## src/rtl/fifo_arb_pkg.sv

```systemverilog
// fifo_arb_pkg: shared types and width helpers for the FIFO write-port arbiter
package fifo_arb_pkg;

    typedef enum logic {IDLE, BURST} state_t;

    localparam int NREQ_DEF     = 4;
    localparam int DSIZE_DEF    = 8;
    localparam int MAXBURST_DEF = 4;

    function automatic int ptr_w(input int nreq);
        return nreq > 1 ? $clog2(nreq) : 1;
    endfunction

    function automatic int cnt_w(input int maxburst);
        return $clog2(maxburst) + 1;
    endfunction

    localparam int PTR_W_DEF = ptr_w(NREQ_DEF);
    localparam int CNT_W_DEF = cnt_w(MAXBURST_DEF);

endpackage

```

## src/rtl/fifo_wr_arbiter_rr_pick.sv

```systemverilog
// rr_pick: first set request at or after start, wrapping (rotate, priority-encode, rotate back)
module rr_pick
    import fifo_arb_pkg::*;
#(
    parameter int NREQ = 4
) (
    input  logic [NREQ-1:0]        req,
    input  logic [ptr_w(NREQ)-1:0] start,
    output logic [NREQ-1:0]        pick,
    output logic [ptr_w(NREQ)-1:0] idx,
    output logic                   any
);

    localparam int PW = ptr_w(NREQ);

    logic [2*NREQ-1:0] dbl;
    logic [NREQ-1:0]   rot;
    int                off;
    int                sum;

    always_comb begin
        dbl = {req, req} >> start;
        rot = dbl[NREQ-1:0];
        off = 0;
        for (int i = NREQ - 1; i >= 0; i--)
            if (rot[i]) off = i;
        sum = off + int'(start);
        sum = sum >= NREQ ? sum - NREQ : sum;
        idx = PW'(sum);
        any = |req;
        pick = '0;
        pick[idx] = any;
    end

endmodule

```

## src/rtl/fifo_wr_arbiter.sv

```systemverilog
// fifo_wr_arbiter: round-robin sharing of the FIFO write port with bounded contiguous bursts
module fifo_wr_arbiter
    import fifo_arb_pkg::*;
#(
    parameter int NREQ     = 4,
    parameter int DSIZE    = 8,
    parameter int MAXBURST = 4
) (
    input  logic                    wclk,
    input  logic                    wrst,
    input  logic [NREQ-1:0]         req_valid,
    input  logic [NREQ*DSIZE-1:0]   req_data,
    output logic [NREQ-1:0]         req_ready,
    input  logic                    wfull,
    output logic                    winc,
    output logic [DSIZE-1:0]        wdata,
    output logic [NREQ-1:0]         grant,
    output logic                    busy
);

    localparam int PW = ptr_w(NREQ);
    localparam int CW = cnt_w(MAXBURST);

    state_t          state, state_nxt;
    logic [NREQ-1:0] pick;
    logic [PW-1:0]   pick_idx, owner, rr_ptr, owner_nxt;
    logic            any, beat, end_burst;
    logic [CW-1:0]   beat_cnt;

    rr_pick #(.NREQ(NREQ)) u_pick (
        .req   (req_valid),
        .start (rr_ptr),
        .pick  (pick),
        .idx   (pick_idx),
        .any   (any)
    );

    always_ff @(posedge wclk or posedge wrst) begin
        if (wrst) state <= IDLE;
        else      state <= state_nxt;
    end

    // A valid drop and the final counted beat in one cycle still yield a single end
    always_comb begin
        beat      = state == BURST && req_valid[owner] && !wfull;
        end_burst = state == BURST && (!req_valid[owner] || (beat && beat_cnt == CW'(MAXBURST - 1)));
        owner_nxt = owner == PW'(NREQ - 1) ? '0 : owner + 1'b1;
        state_nxt = state == IDLE ? (any ? BURST : IDLE) : (end_burst ? IDLE : BURST);
    end

    always_comb begin
        busy      = state == BURST;
        winc      = beat;
        req_ready = busy && !wfull ? grant : '0;
        wdata     = busy ? req_data[owner*DSIZE +: DSIZE] : '0;
    end

    always_ff @(posedge wclk or posedge wrst) begin
        if (wrst) begin
            grant    <= '0;
            owner    <= '0;
            rr_ptr   <= '0;
            beat_cnt <= '0;
        end else if (state == IDLE && any) begin
            grant    <= pick;
            owner    <= pick_idx;
            beat_cnt <= '0;
        end else if (end_burst) begin
            grant  <= '0;
            rr_ptr <= owner_nxt;
        end else if (beat) begin
            beat_cnt <= beat_cnt + 1'b1;
        end
    end

endmodule

```

## config.mk

```make
export PLATFORM = ihp-sg13g2
export DESIGN_NAME = fifo_wr_arbiter
export DESIGN_NICKNAME = d
export VERILOG_FILES = /design/src/rtl/fifo_arb_pkg.sv /design/src/rtl/fifo_wr_arbiter_rr_pick.sv /design/src/rtl/fifo_wr_arbiter.sv
export SDC_FILE = /design/constraint.sdc
export NUM_CORES = 1
export LEC_CHECK = 0
export ABC_AREA = 1
export BUFFER_PORTS_ARGS = -buffer_cell sg13g2_buf_2
export CORE_UTILIZATION = 35
export CTS_BUF_LIST = sg13g2_buf_2
export CTS_CLUSTER_SIZE = 8
export DETAILED_ROUTE_END_ITERATION = 8
export GPL_TIMING_DRIVEN = 0
export MAX_ROUTING_LAYER = Metal4
export SKIP_CTS_REPAIR_TIMING = 1
export SYNTH_ARGS = -nofsm -noshare
export SYNTH_HDL_FRONTEND = slang
export SYNTH_SLANG_ARGS = --single-unit
```

## constraint.sdc

```tcl
create_clock -name wclk -period 2.8 [get_ports wclk]
set_input_delay 0.42 -clock wclk [delete_from_list [all_inputs] [get_ports wclk]]
set_output_delay 0.42 -clock wclk [all_outputs]
set_load 0.01 [all_outputs]
```

# Word level (Yosys, flattened, before mapping)
# Cells that the tools add are included.
# totals
ff_bits	12
input_bits	39
out_inout_bits	18
word_cells	56
# classes
n_addsub	4
order_cmp	4
n_eq_ne	3
n_shift	2
n_mux	20
n_bitwise	3
n_reduce_logical	15
# ops
op	count
variable part select 32 x 6 -> 8 bit	1
2-to-1 mux 2 bit	6
2-to-1 mux 4 bit	3
2-to-1 mux 3 bit	3
2-to-1 mux 8 bit	1
right shift 8 x 2 -> 4 bit	1
logical AND 1 bit	7
less-than comparator 2 x 3 -> 1 bit (second input constant)	2
2-to-1 mux 1 bit	5
AND 4 bit	1
AND reduction 2 bit	2
nonzero test 2 bit	2
OR reduction 4 bit	1
adder 2 x 2 -> 3 bit	1
adder 3 x 1 -> 3 bit (second input constant)	1
== test 3 x 2 -> 1 bit (second input constant)	1
greater-or-equal comparator 3 bit (second input constant)	1
adder 2 x 1 -> 2 bit (second input constant)	1
binary-select mux 1 bit (select 2 bit)	1
demux 1 bit (select 2 bit)	1
== test 2 bit (second input constant)	1
greater-or-equal comparator 2 x 1 -> 1 bit (second input constant)	1
zero test 1 bit	2
inequality test 2 x 1 -> 1 bit (second input constant)	1
3 further kinds	4

# Logic depth before layout (Yosys ltp)
# Gate-level depths: netlist (run 1).
# logic_depth
depth_word	14
ltp_mapped	13

# Cells and area by module
# From an unflattened synthesis (run 1), not the netlist that was laid out.
# hier_totals
hier_cells	192
hier_area_um2	2144.6
# modules_own_cells
mod	n_inst	cells_per_inst	area_each_um2	seq_area_each_um2
fifo_wr_arbiter	1	135	1629.3	587.9
rr_pick	1	57	515.3	0.0

# Least setup slack after synthesis (run 1)
# OpenSTA, ideal clock, no wires.
# synth_timing
path_type	input port to flip-flop
from	input req_valid[1]
to	register grant[0]
setup_time_ns	0.117
arrival_ns	1.032
required_ns	2.683
setup_slack_ns	1.650
stages	9
n_path_buf	0
cell_sequence	nand2_1 nand3_1 nand2_2 nand2b_1 nand2_2 nand3_1 a21oi_1 nand2_1 nand2_1
# synth_between
elab_chain_cells	14
elab_cells_between_ends	27
classes_between	add/sub (2); order compare (3); shift (1); mux (10); bitwise (1); reduce/logical (10)
# synth_lines
element	line	rtl
start: declaration	fifo_wr_arbiter.sv:11	input logic [NREQ-1:0] req_valid,
right shift 8 x 2 -> 4 bit	fifo_wr_arbiter_rr_pick.sv:22	dbl = {req, req} >> start;
2-to-1 mux 2 bit (4 in a row)	fifo_wr_arbiter_rr_pick.sv:26	if (rot[i]) off = i;
adder 2 x 2 -> 3 bit	fifo_wr_arbiter_rr_pick.sv:27	sum = off + int'(start);
greater-or-equal comparator 3 bit / subtractor 2 x 1 -> 2 bit (equally long branches)	fifo_wr_arbiter_rr_pick.sv:28	sum = sum >= NREQ ? sum - NREQ : sum;
2-to-1 mux 2 bit	fifo_wr_arbiter_rr_pick.sv:28	
less-than comparator 2 x 3 -> 1 bit (not written as such) / greater-or-equal comparator 2 x 1 -> 1 bit (equally long branches)	fifo_wr_arbiter_rr_pick.sv:32	pick[idx] = any;
logical AND 1 bit (not written as such)	fifo_wr_arbiter_rr_pick.sv:32	
2-to-1 mux 1 bit (not written as such)	fifo_wr_arbiter_rr_pick.sv:32	
demux 1 bit (select 2 bit)	fifo_wr_arbiter_rr_pick.sv:32	
AND 4 bit (no source line)	-	
2-to-1 mux 4 bit	fifo_wr_arbiter.sv:64	end else if (state == IDLE && any) begin
end signal: assignment	fifo_wr_arbiter.sv:65	grant <= pick;
end: declaration	fifo_wr_arbiter.sv:17	output logic [NREQ-1:0] grant,
# Parallel ways exist; a longest one is shown, timed or not. The select of a mux whose other input is x is not followed.
# A chain may end at the register's enable or synchronous reset.

# Worst setup path in the final report (run 1)
# layout_timing
from	register owner[0]
to	output wdata[2]
# layout_between
elab_chain_cells	2
# layout_lines
element	line	rtl
start: declaration	fifo_wr_arbiter.sv:26	logic [PW-1:0] pick_idx, owner, rr_ptr, owner_nxt;
start signal: assignment	fifo_wr_arbiter.sv:66	owner <= pick_idx;
variable part select 32 x 6 -> 8 bit	fifo_wr_arbiter.sv:55	wdata = busy ? req_data[owner*DSIZE +: DSIZE] : '0;
2-to-1 mux 8 bit	fifo_wr_arbiter.sv:55	
end: declaration	fifo_wr_arbiter.sv:16	output logic [DSIZE-1:0] wdata,
# No other way between the ends.

==> results.py, run 1 <==
metrics = {
    "finish": {
        "drive_above_1_share": 0.312,
        "nNetsFinal": 278,
        "post-route-util": 0.475,
        "syn_to_final_growth_pct": 30.8,
        "nFillCells": 364,
        "antennaDiodeCount": 0,
    },
    "status": {
        "status": "finished, final reports clean",
    },
    "sta": {
        "rsz0062_at_grt": "false",
        "clock_skew_ps": 1.58,
        "drv_fanout": 0,
        "finalCritPeriodShare": 0.590,
        "max_freq_mhz": 605,
        "setup_tns_ps": 0,
        "relSlewSlack": 0.910,
        "min_period_ps": 1650,
        "tightestPinTransition_ps": 225,
        "finalHoldViolCount": 0,
        "slew_violations": 0,
        "finalSetupViolCount": 0,
    },
    "drt": {
        "drt_iter0_markers": 59,
        "wirelength_metal2_microns": 3050,
        "wl_per_cell_microns": 20.8,
        "vias_per_cell": 5.15,
        "drc_errors": 0,
        "via_count": 1220,
        "metal4_length_microns": 28,
        "drtAntennaViolNets": 0,
        "totalWireLength_microns": 4930,
        "wl_metal3_microns": 1850,
        "top_layer": "Metal4",
        "first_pass_iters": 4,
    },
    "global_routing": {
        "grt_overflow": 0,
        "grt_pass1_wl_microns": 7960,
        "grt_max_degree": 9,
        "antenna_found_initial": 0,
        "track_usage": 0.0816,
        "grt_pass1_vias": 1300,
    },
    "critical_path": {
        "critPathCaptureType": "output port",
        "cp_cell_sequence": "inv_2 -> buf_1 -> buf_1 -> buf_1 -> a21oi_1 -> o21ai_1 -> a21oi_1 -> buf_2",
        "critPathSlowestCell": "dfrbpq_1",
        "path_class": "reg -> out",
        "critPathMaxFanout": 8,
        "cpLargestDelayFamily": "buffers and inverters",
        "cp_num_buf_inv": 5,
        "cpMostUsedCell": "buf_1",
        "crit_arrival_ps": 1230,
        "max_stage_delay_ps": 220,
        "cp_data_required_time_ps": 2380,
        "worst_setup_path_start_kind": "flip-flop",
    },
    "logic_synthesis": {
        "syn_nets": 209,
        "synth-seq-cells": 12,
        "synth.distinct_cells": 18,
        "syn_inst": 170,
        "ys_seq_area_frac": 0.305,
        "synth.top_cells.by_area": "dfrbpq_1, nand2_1, a21oi_1, o21ai_1, nand3_1",
        "synth_top_area_frac": 0.305,
        "avgSynthCellArea_sq_um": 11.3,
        "syn_area_sq_mm": 0.00193,
        "synth_top_area_cell": "dfrbpq_1",
        "yosysWarnings": 1,
        "ys.flop_type": "dfrbpq_1",
    },
    "clock_tree": {
        "clkSinkCount": 12,
        "clk_latency_ps": 160,
        "clock_path_buffers": 2,
        "cts_root_buf": "buf_2",
        "clk_pin_slew_ps": 70,
        "numCtsBuffers": 3,
        "cts_max_level": 1,
        "cts_tree": "built",
    },
    "power": {
        "powerDensity_mw_per_mm2": 401,
        "p_leak_uw": 0.181,
        "vdd_drop_max_mv": 4.44,
    },
    "floorplanning": {
        "die_width_microns": 109,
        "core_sq_mm": 0.00531,
        "row_count": 19,
        "tapCellCount": 0,
        "die_h_microns": 109,
        "die_area_sq_mm": 0.0119,
        "ioPinCount": 57,
        "initial_core_util": 0.363,
    },
    "place": {
        "dp_hpwl_microns": 4150,
        "port_buffers": 56,
        "finalWeightedCongestion": 0.660,
    },
    "min_path": {
        "hp-class": "reg -> reg",
    },
    "run": {
        "maxCapViolCount": 0,
    },
}
## tightest hold or removal path: stages, from the launching register on
cell and delay, ps:
dfrbpq_1 180, inv_1 40, nor3_1 40
## worst paths after layout
check                               to  depth (start not counted)  slack [ps]   startpoint
min reg2reg                beat_cnt[2]                          2         290  beat_cnt[2]
max reg2reg                   grant[1]                          9        1610     owner[0]
min in group asynchronous     grant[2]                          3         600         wrst
min                        beat_cnt[2]                          2         290  beat_cnt[2]
max in group asynchronous    rr_ptr[0]                          3        2070         wrst
max                           wdata[2]                          8        1150     owner[0]
## placed cells by master (no fill, tap or decap)
cell type  count
a21oi_1       22
a21oi_2        1
and3_1         2
buf_1         12
buf_2         59
dfrbpq_1      12
inv_1         16
inv_2          4
inv_8          1
nand2_1       31
nand2_2        9
nand2b_1      17
nand3_1       19
nor2_1         5
nor2b_1        4
nor3_1         1
nor4_1         1
o21ai_1       20
xnor2_1        1
## metal layers
layer / vias to the layer above / track usage
Metal5: - / -
Metal3: 10 / 0.0799
Metal2: 505 / 0.165
Metal1: 705 / -
Metal4: 0 / 0
## cell usage after synthesis, drive strengths merged, types with 2 or more instances
library cell and count:
o21ai 20, inv 21, nor2b 4, nand2 40
a21oi 23, nor2 5, nand2b 17, buf 4
nand3 19, dfrbpq 12, and3 2
## where the power goes
group / internal (uW) / total, uW / switching [uW]
Clock: 21.4 / 54.4 / 32.8
Combinational: 231 / 592 / 361
Sequential: 318 / 365 / 46.8
Total: 570 / 1010 / 441
## sequential cells by signal (all words and copies together) (netlist names)
register,flops
beat_cnt,3
busy,1
grant,4
owner,2
rr_ptr,2
## logic make-up (layout without fill, tap and decap cells)
kind of cell	after synthesis	in the layout	synth area share
simple gates	89	89	0.398
xor+xnor	1	1	0.00753
flops	12	12	0.305
compound gates	43	43	0.205
buf+inv	25	92	0.0847
## per-stage QoR
step / std cells / setup slack, ps / power [uW] / hold slack, ps / cell area (sq um)
after floorplan: 170 / 1650 / 751 / 257 / 1930
after global placement: 226 / 1440 / 938 / 274 / 2440
after detailed placement: 234 / 1350 / 961 / 274 / 2490
after CTS: 237 / 1150 / 1020 / 293 / 2520
after global routing: 237 / 1010 / 1110 / 313 / 2520
final: 237 / 1150 / 1010 / 288 / 2520
## final cells by class
class	count	area, sq um	share of cell area
inverter	21	134	0.0532
multi-input combinational	133	1180	0.467
buffer	4	29.0	0.0115
sequential	12	588	0.233
timing repair buffer	64	566	0.224
clock buffer	3	27.2	0.0108
No activity file was read; power rests on OpenSTA's default activity.
==> inputs of run 2 (changes only) <==
- ABC_AREA: 1 -> 0
- PLACE_DENSITY: not set -> 0.65
- clock period: 2.8 -> 1.3 ns (I/O delays scaled with it)
==> run 2 against run 1 <==
Register-to-register slack lost 1400 ps. Die area shrank 6.8%. Final cell count shrank 28%. Largest cell class unchanged. Sequential share of layout area grew 1.9 points. Area after synthesis shrank 10%. Worst setup slack lost 1100 ps. Worst hold slack gained 25 ps. Sequential cell count is the same.
==> results.py, run 2 <==
metrics = {
    "status": {
        "status": "finished, final reports clean",
    },
    "power": {
        "p_leak_uw": 0.163,
        "vdd_drop_max_mv": 5.83,
        "powerDensity_mw_per_mm2": 870,
        "power_uw": 2030,
    },
    "sta": {
        "clock_skew_ps": 1.63,
        "max_freq_mhz": 804,
        "drv_fanout": 0,
        "hold_slack_ps": 312,
        "finalSetupViolCount": 0,
        "min_period_ps": 1240,
        "rsz0062_at_grt": "false",
        "tightestPinTransition_ps": 278,
        "relSlewSlack": 0.889,
        "finalHoldViolCount": 0,
        "finalCritPeriodShare": 0.957,
        "setup_slack_ps": 55.7,
        "slew_violations": 0,
    },
    "drt": {
        "vias_per_cell": 5.61,
        "wl_per_cell_microns": 26.0,
        "totalWireLength_microns": 4440,
        "drtAntennaViolNets": 0,
        "wl_metal3_microns": 1450,
        "via_count": 959,
        "wirelength_metal2_microns": 2940,
        "metal4_length_microns": 46,
        "drt_iter0_markers": 46,
        "drc_errors": 0,
        "first_pass_iters": 5,
    },
    "logic_synthesis": {
        "syn_nets": 145,
        "yosysWarnings": 1,
        "synthTopCellsByCount": "and2_1, dfrbpq_1, o21ai_1, mux4_1",
        "synth.distinct_cells": 23,
        "syn_area_sq_mm": 0.00174,
        "synth-seq-cells": 12,
        "post-synth-top-count-cell": "and2_1",
        "ys_seq_area_frac": 0.339,
        "avgSynthCellArea_sq_um": 16.4,
        "syn_inst": 106,
        "synth.top_cells.by_area": "dfrbpq_1, mux4_1, and2_1, o21ai_1, a21o_1",
        "ys.flop_type": "dfrbpq_1",
        "synth_top_area_frac": 0.339,
        "synth_top_area_cell": "dfrbpq_1",
    },
    "clock_tree": {
        "cts_max_level": 1,
        "clkSinkCount": 12,
        "clk_pin_slew_ps": 70,
        "numCtsBuffers": 3,
        "clock_path_buffers": 2,
        "clk_latency_ps": 170,
        "cts_root_buf": "buf_2",
        "cts_tree": "built",
    },
    "critical_path": {
        "crit_end": "wdata[3]",
        "crit_arrival_ps": 1050,
        "worst_setup_path_start_kind": "flip-flop",
        "critPathMaxFanout": 8,
        "worst_r2r_path_depth": 5,
        "rr_startpoint": "rr_ptr[0]",
        "path_class": "reg -> out",
        "cp_data_required_time_ps": 1110,
        "crit_start": "owner[0]",
        "critPathCaptureType": "output port",
        "reg2reg_to": "grant[1]",
        "reg2reg_slack_ps": 200,
    },
    "finish": {
        "mostFrequentLayoutCell": "buf_2",
        "layout_common_cells": "buf_2, and2_1, dfrbpq_1",
        "nFillCells": 301,
        "syn_to_final_growth_pct": 34.4,
        "drive_above_1_share": 0.374,
        "largest-register": "grant",
        "reg.largest.list": "grant: 4 flops, beat_cnt: 3 flops",
        "antennaDiodeCount": 0,
        "largest_reg_flops": 4,
        "layout.cells.non_filler": 171,
        "nNetsFinal": 212,
    },
    "global_routing": {
        "track_usage": 0.0757,
        "grt_pass1_vias": 937,
        "antenna_found_initial": 0,
        "grt_max_degree": 9,
        "grt_overflow": 0,
        "grt_pass1_wl_microns": 6540,
    },
    "place": {
        "port_buffers": 56,
        "dp.cells": 168,
        "dp_slack_ps": -12.2,
        "dp_hpwl_microns": 3820,
        "finalWeightedCongestion": 0.630,
    },
    "floorplanning": {
        "core_sq_mm": 0.00477,
        "die_h_microns": 105,
        "tapCellCount": 0,
        "ioPinCount": 57,
        "row_count": 18,
        "initial_core_util": 0.364,
        "die_area_sq_mm": 0.0111,
        "die_width_microns": 105,
    },
    "min_path": {
        "hp-class": "reg -> reg",
        "hp-start": "grant[3]",
    },
    "run": {
        "maxCapViolCount": 0,
    },
}
run 2: cell count changes after synthesis, moves of 11 or more:
cell / before / now
inv_1: 16 / 5
a21oi_1: 22 / 7
nand2_1: 31 / 5
nand3_1: 19 / 3
nand2b_1: 17 / 5
and2_1: 0 / 14
run 2: layout make-up:
| type | instances | area [sq um] | area share |
|---|---|---|---|
| flip-flops and latches | 12 | 588 | 0.252 |
| inverters | 5 | 27.2 | 0.0117 |
| multi-input cells | 84 | 1070 | 0.457 |
| plain buffers | 5 | 54.4 | 0.0233 |
| clock buffers | 3 | 27.2 | 0.0117 |
| repair buffers | 62 | 570 | 0.244 |
run 2: metrics by stage:
stage / area, sq um / util / setup TNS (ps)
floorplan: 1740 / - / 0
global placement: 2240 / 0.471 / 0
detailed placement: 2290 / 0.480 / -25.8
CTS: 2320 / 0.486 / -1250
global route: 2330 / 0.489 / 0
finish: 2330 / 0.489 / 0
run 2: report_power, final:
part	switching [uW]	internal, uW
logic	490	648
clock network	75.5	46.3
registers	76.4	693
run 2: metal layers:
layer	GRT usage	part of all wire
Metal2	0.164	0.66
Metal3	0.0665	0.33
Metal4	0	0.010
Metal5	-	0
run 2: kinds of logic (layout without fill, tap and decap cells):
group	after synthesis	count (layout)	synth area share
simple gates	47	47	0.245
compound gates	26	26	0.154
flops	12	12	0.339
mux	10	10	0.208
buf+inv	10	75	0.0470
xor+xnor	1	1	0.00836
run 2: how the worst min path moves through the flow:
stage	end	slack (ps)	cells past startpoint
after global routing	grant[3]	330	2
after global placement	grant[3]	290	2
after CTS	grant[3]	320	2
final	grant[3]	310	2
after detailed placement	grant[3]	300	2
after floorplan	beat_cnt[2]	280	1
run 2: critical path, cell delays in order, from the launching register on:
cell and delay (ps):
dfrbpq_1 200, buf_8 80, buf_2 100, buf_8 110, mux4_1 230, and2_1 80
buf_2 80
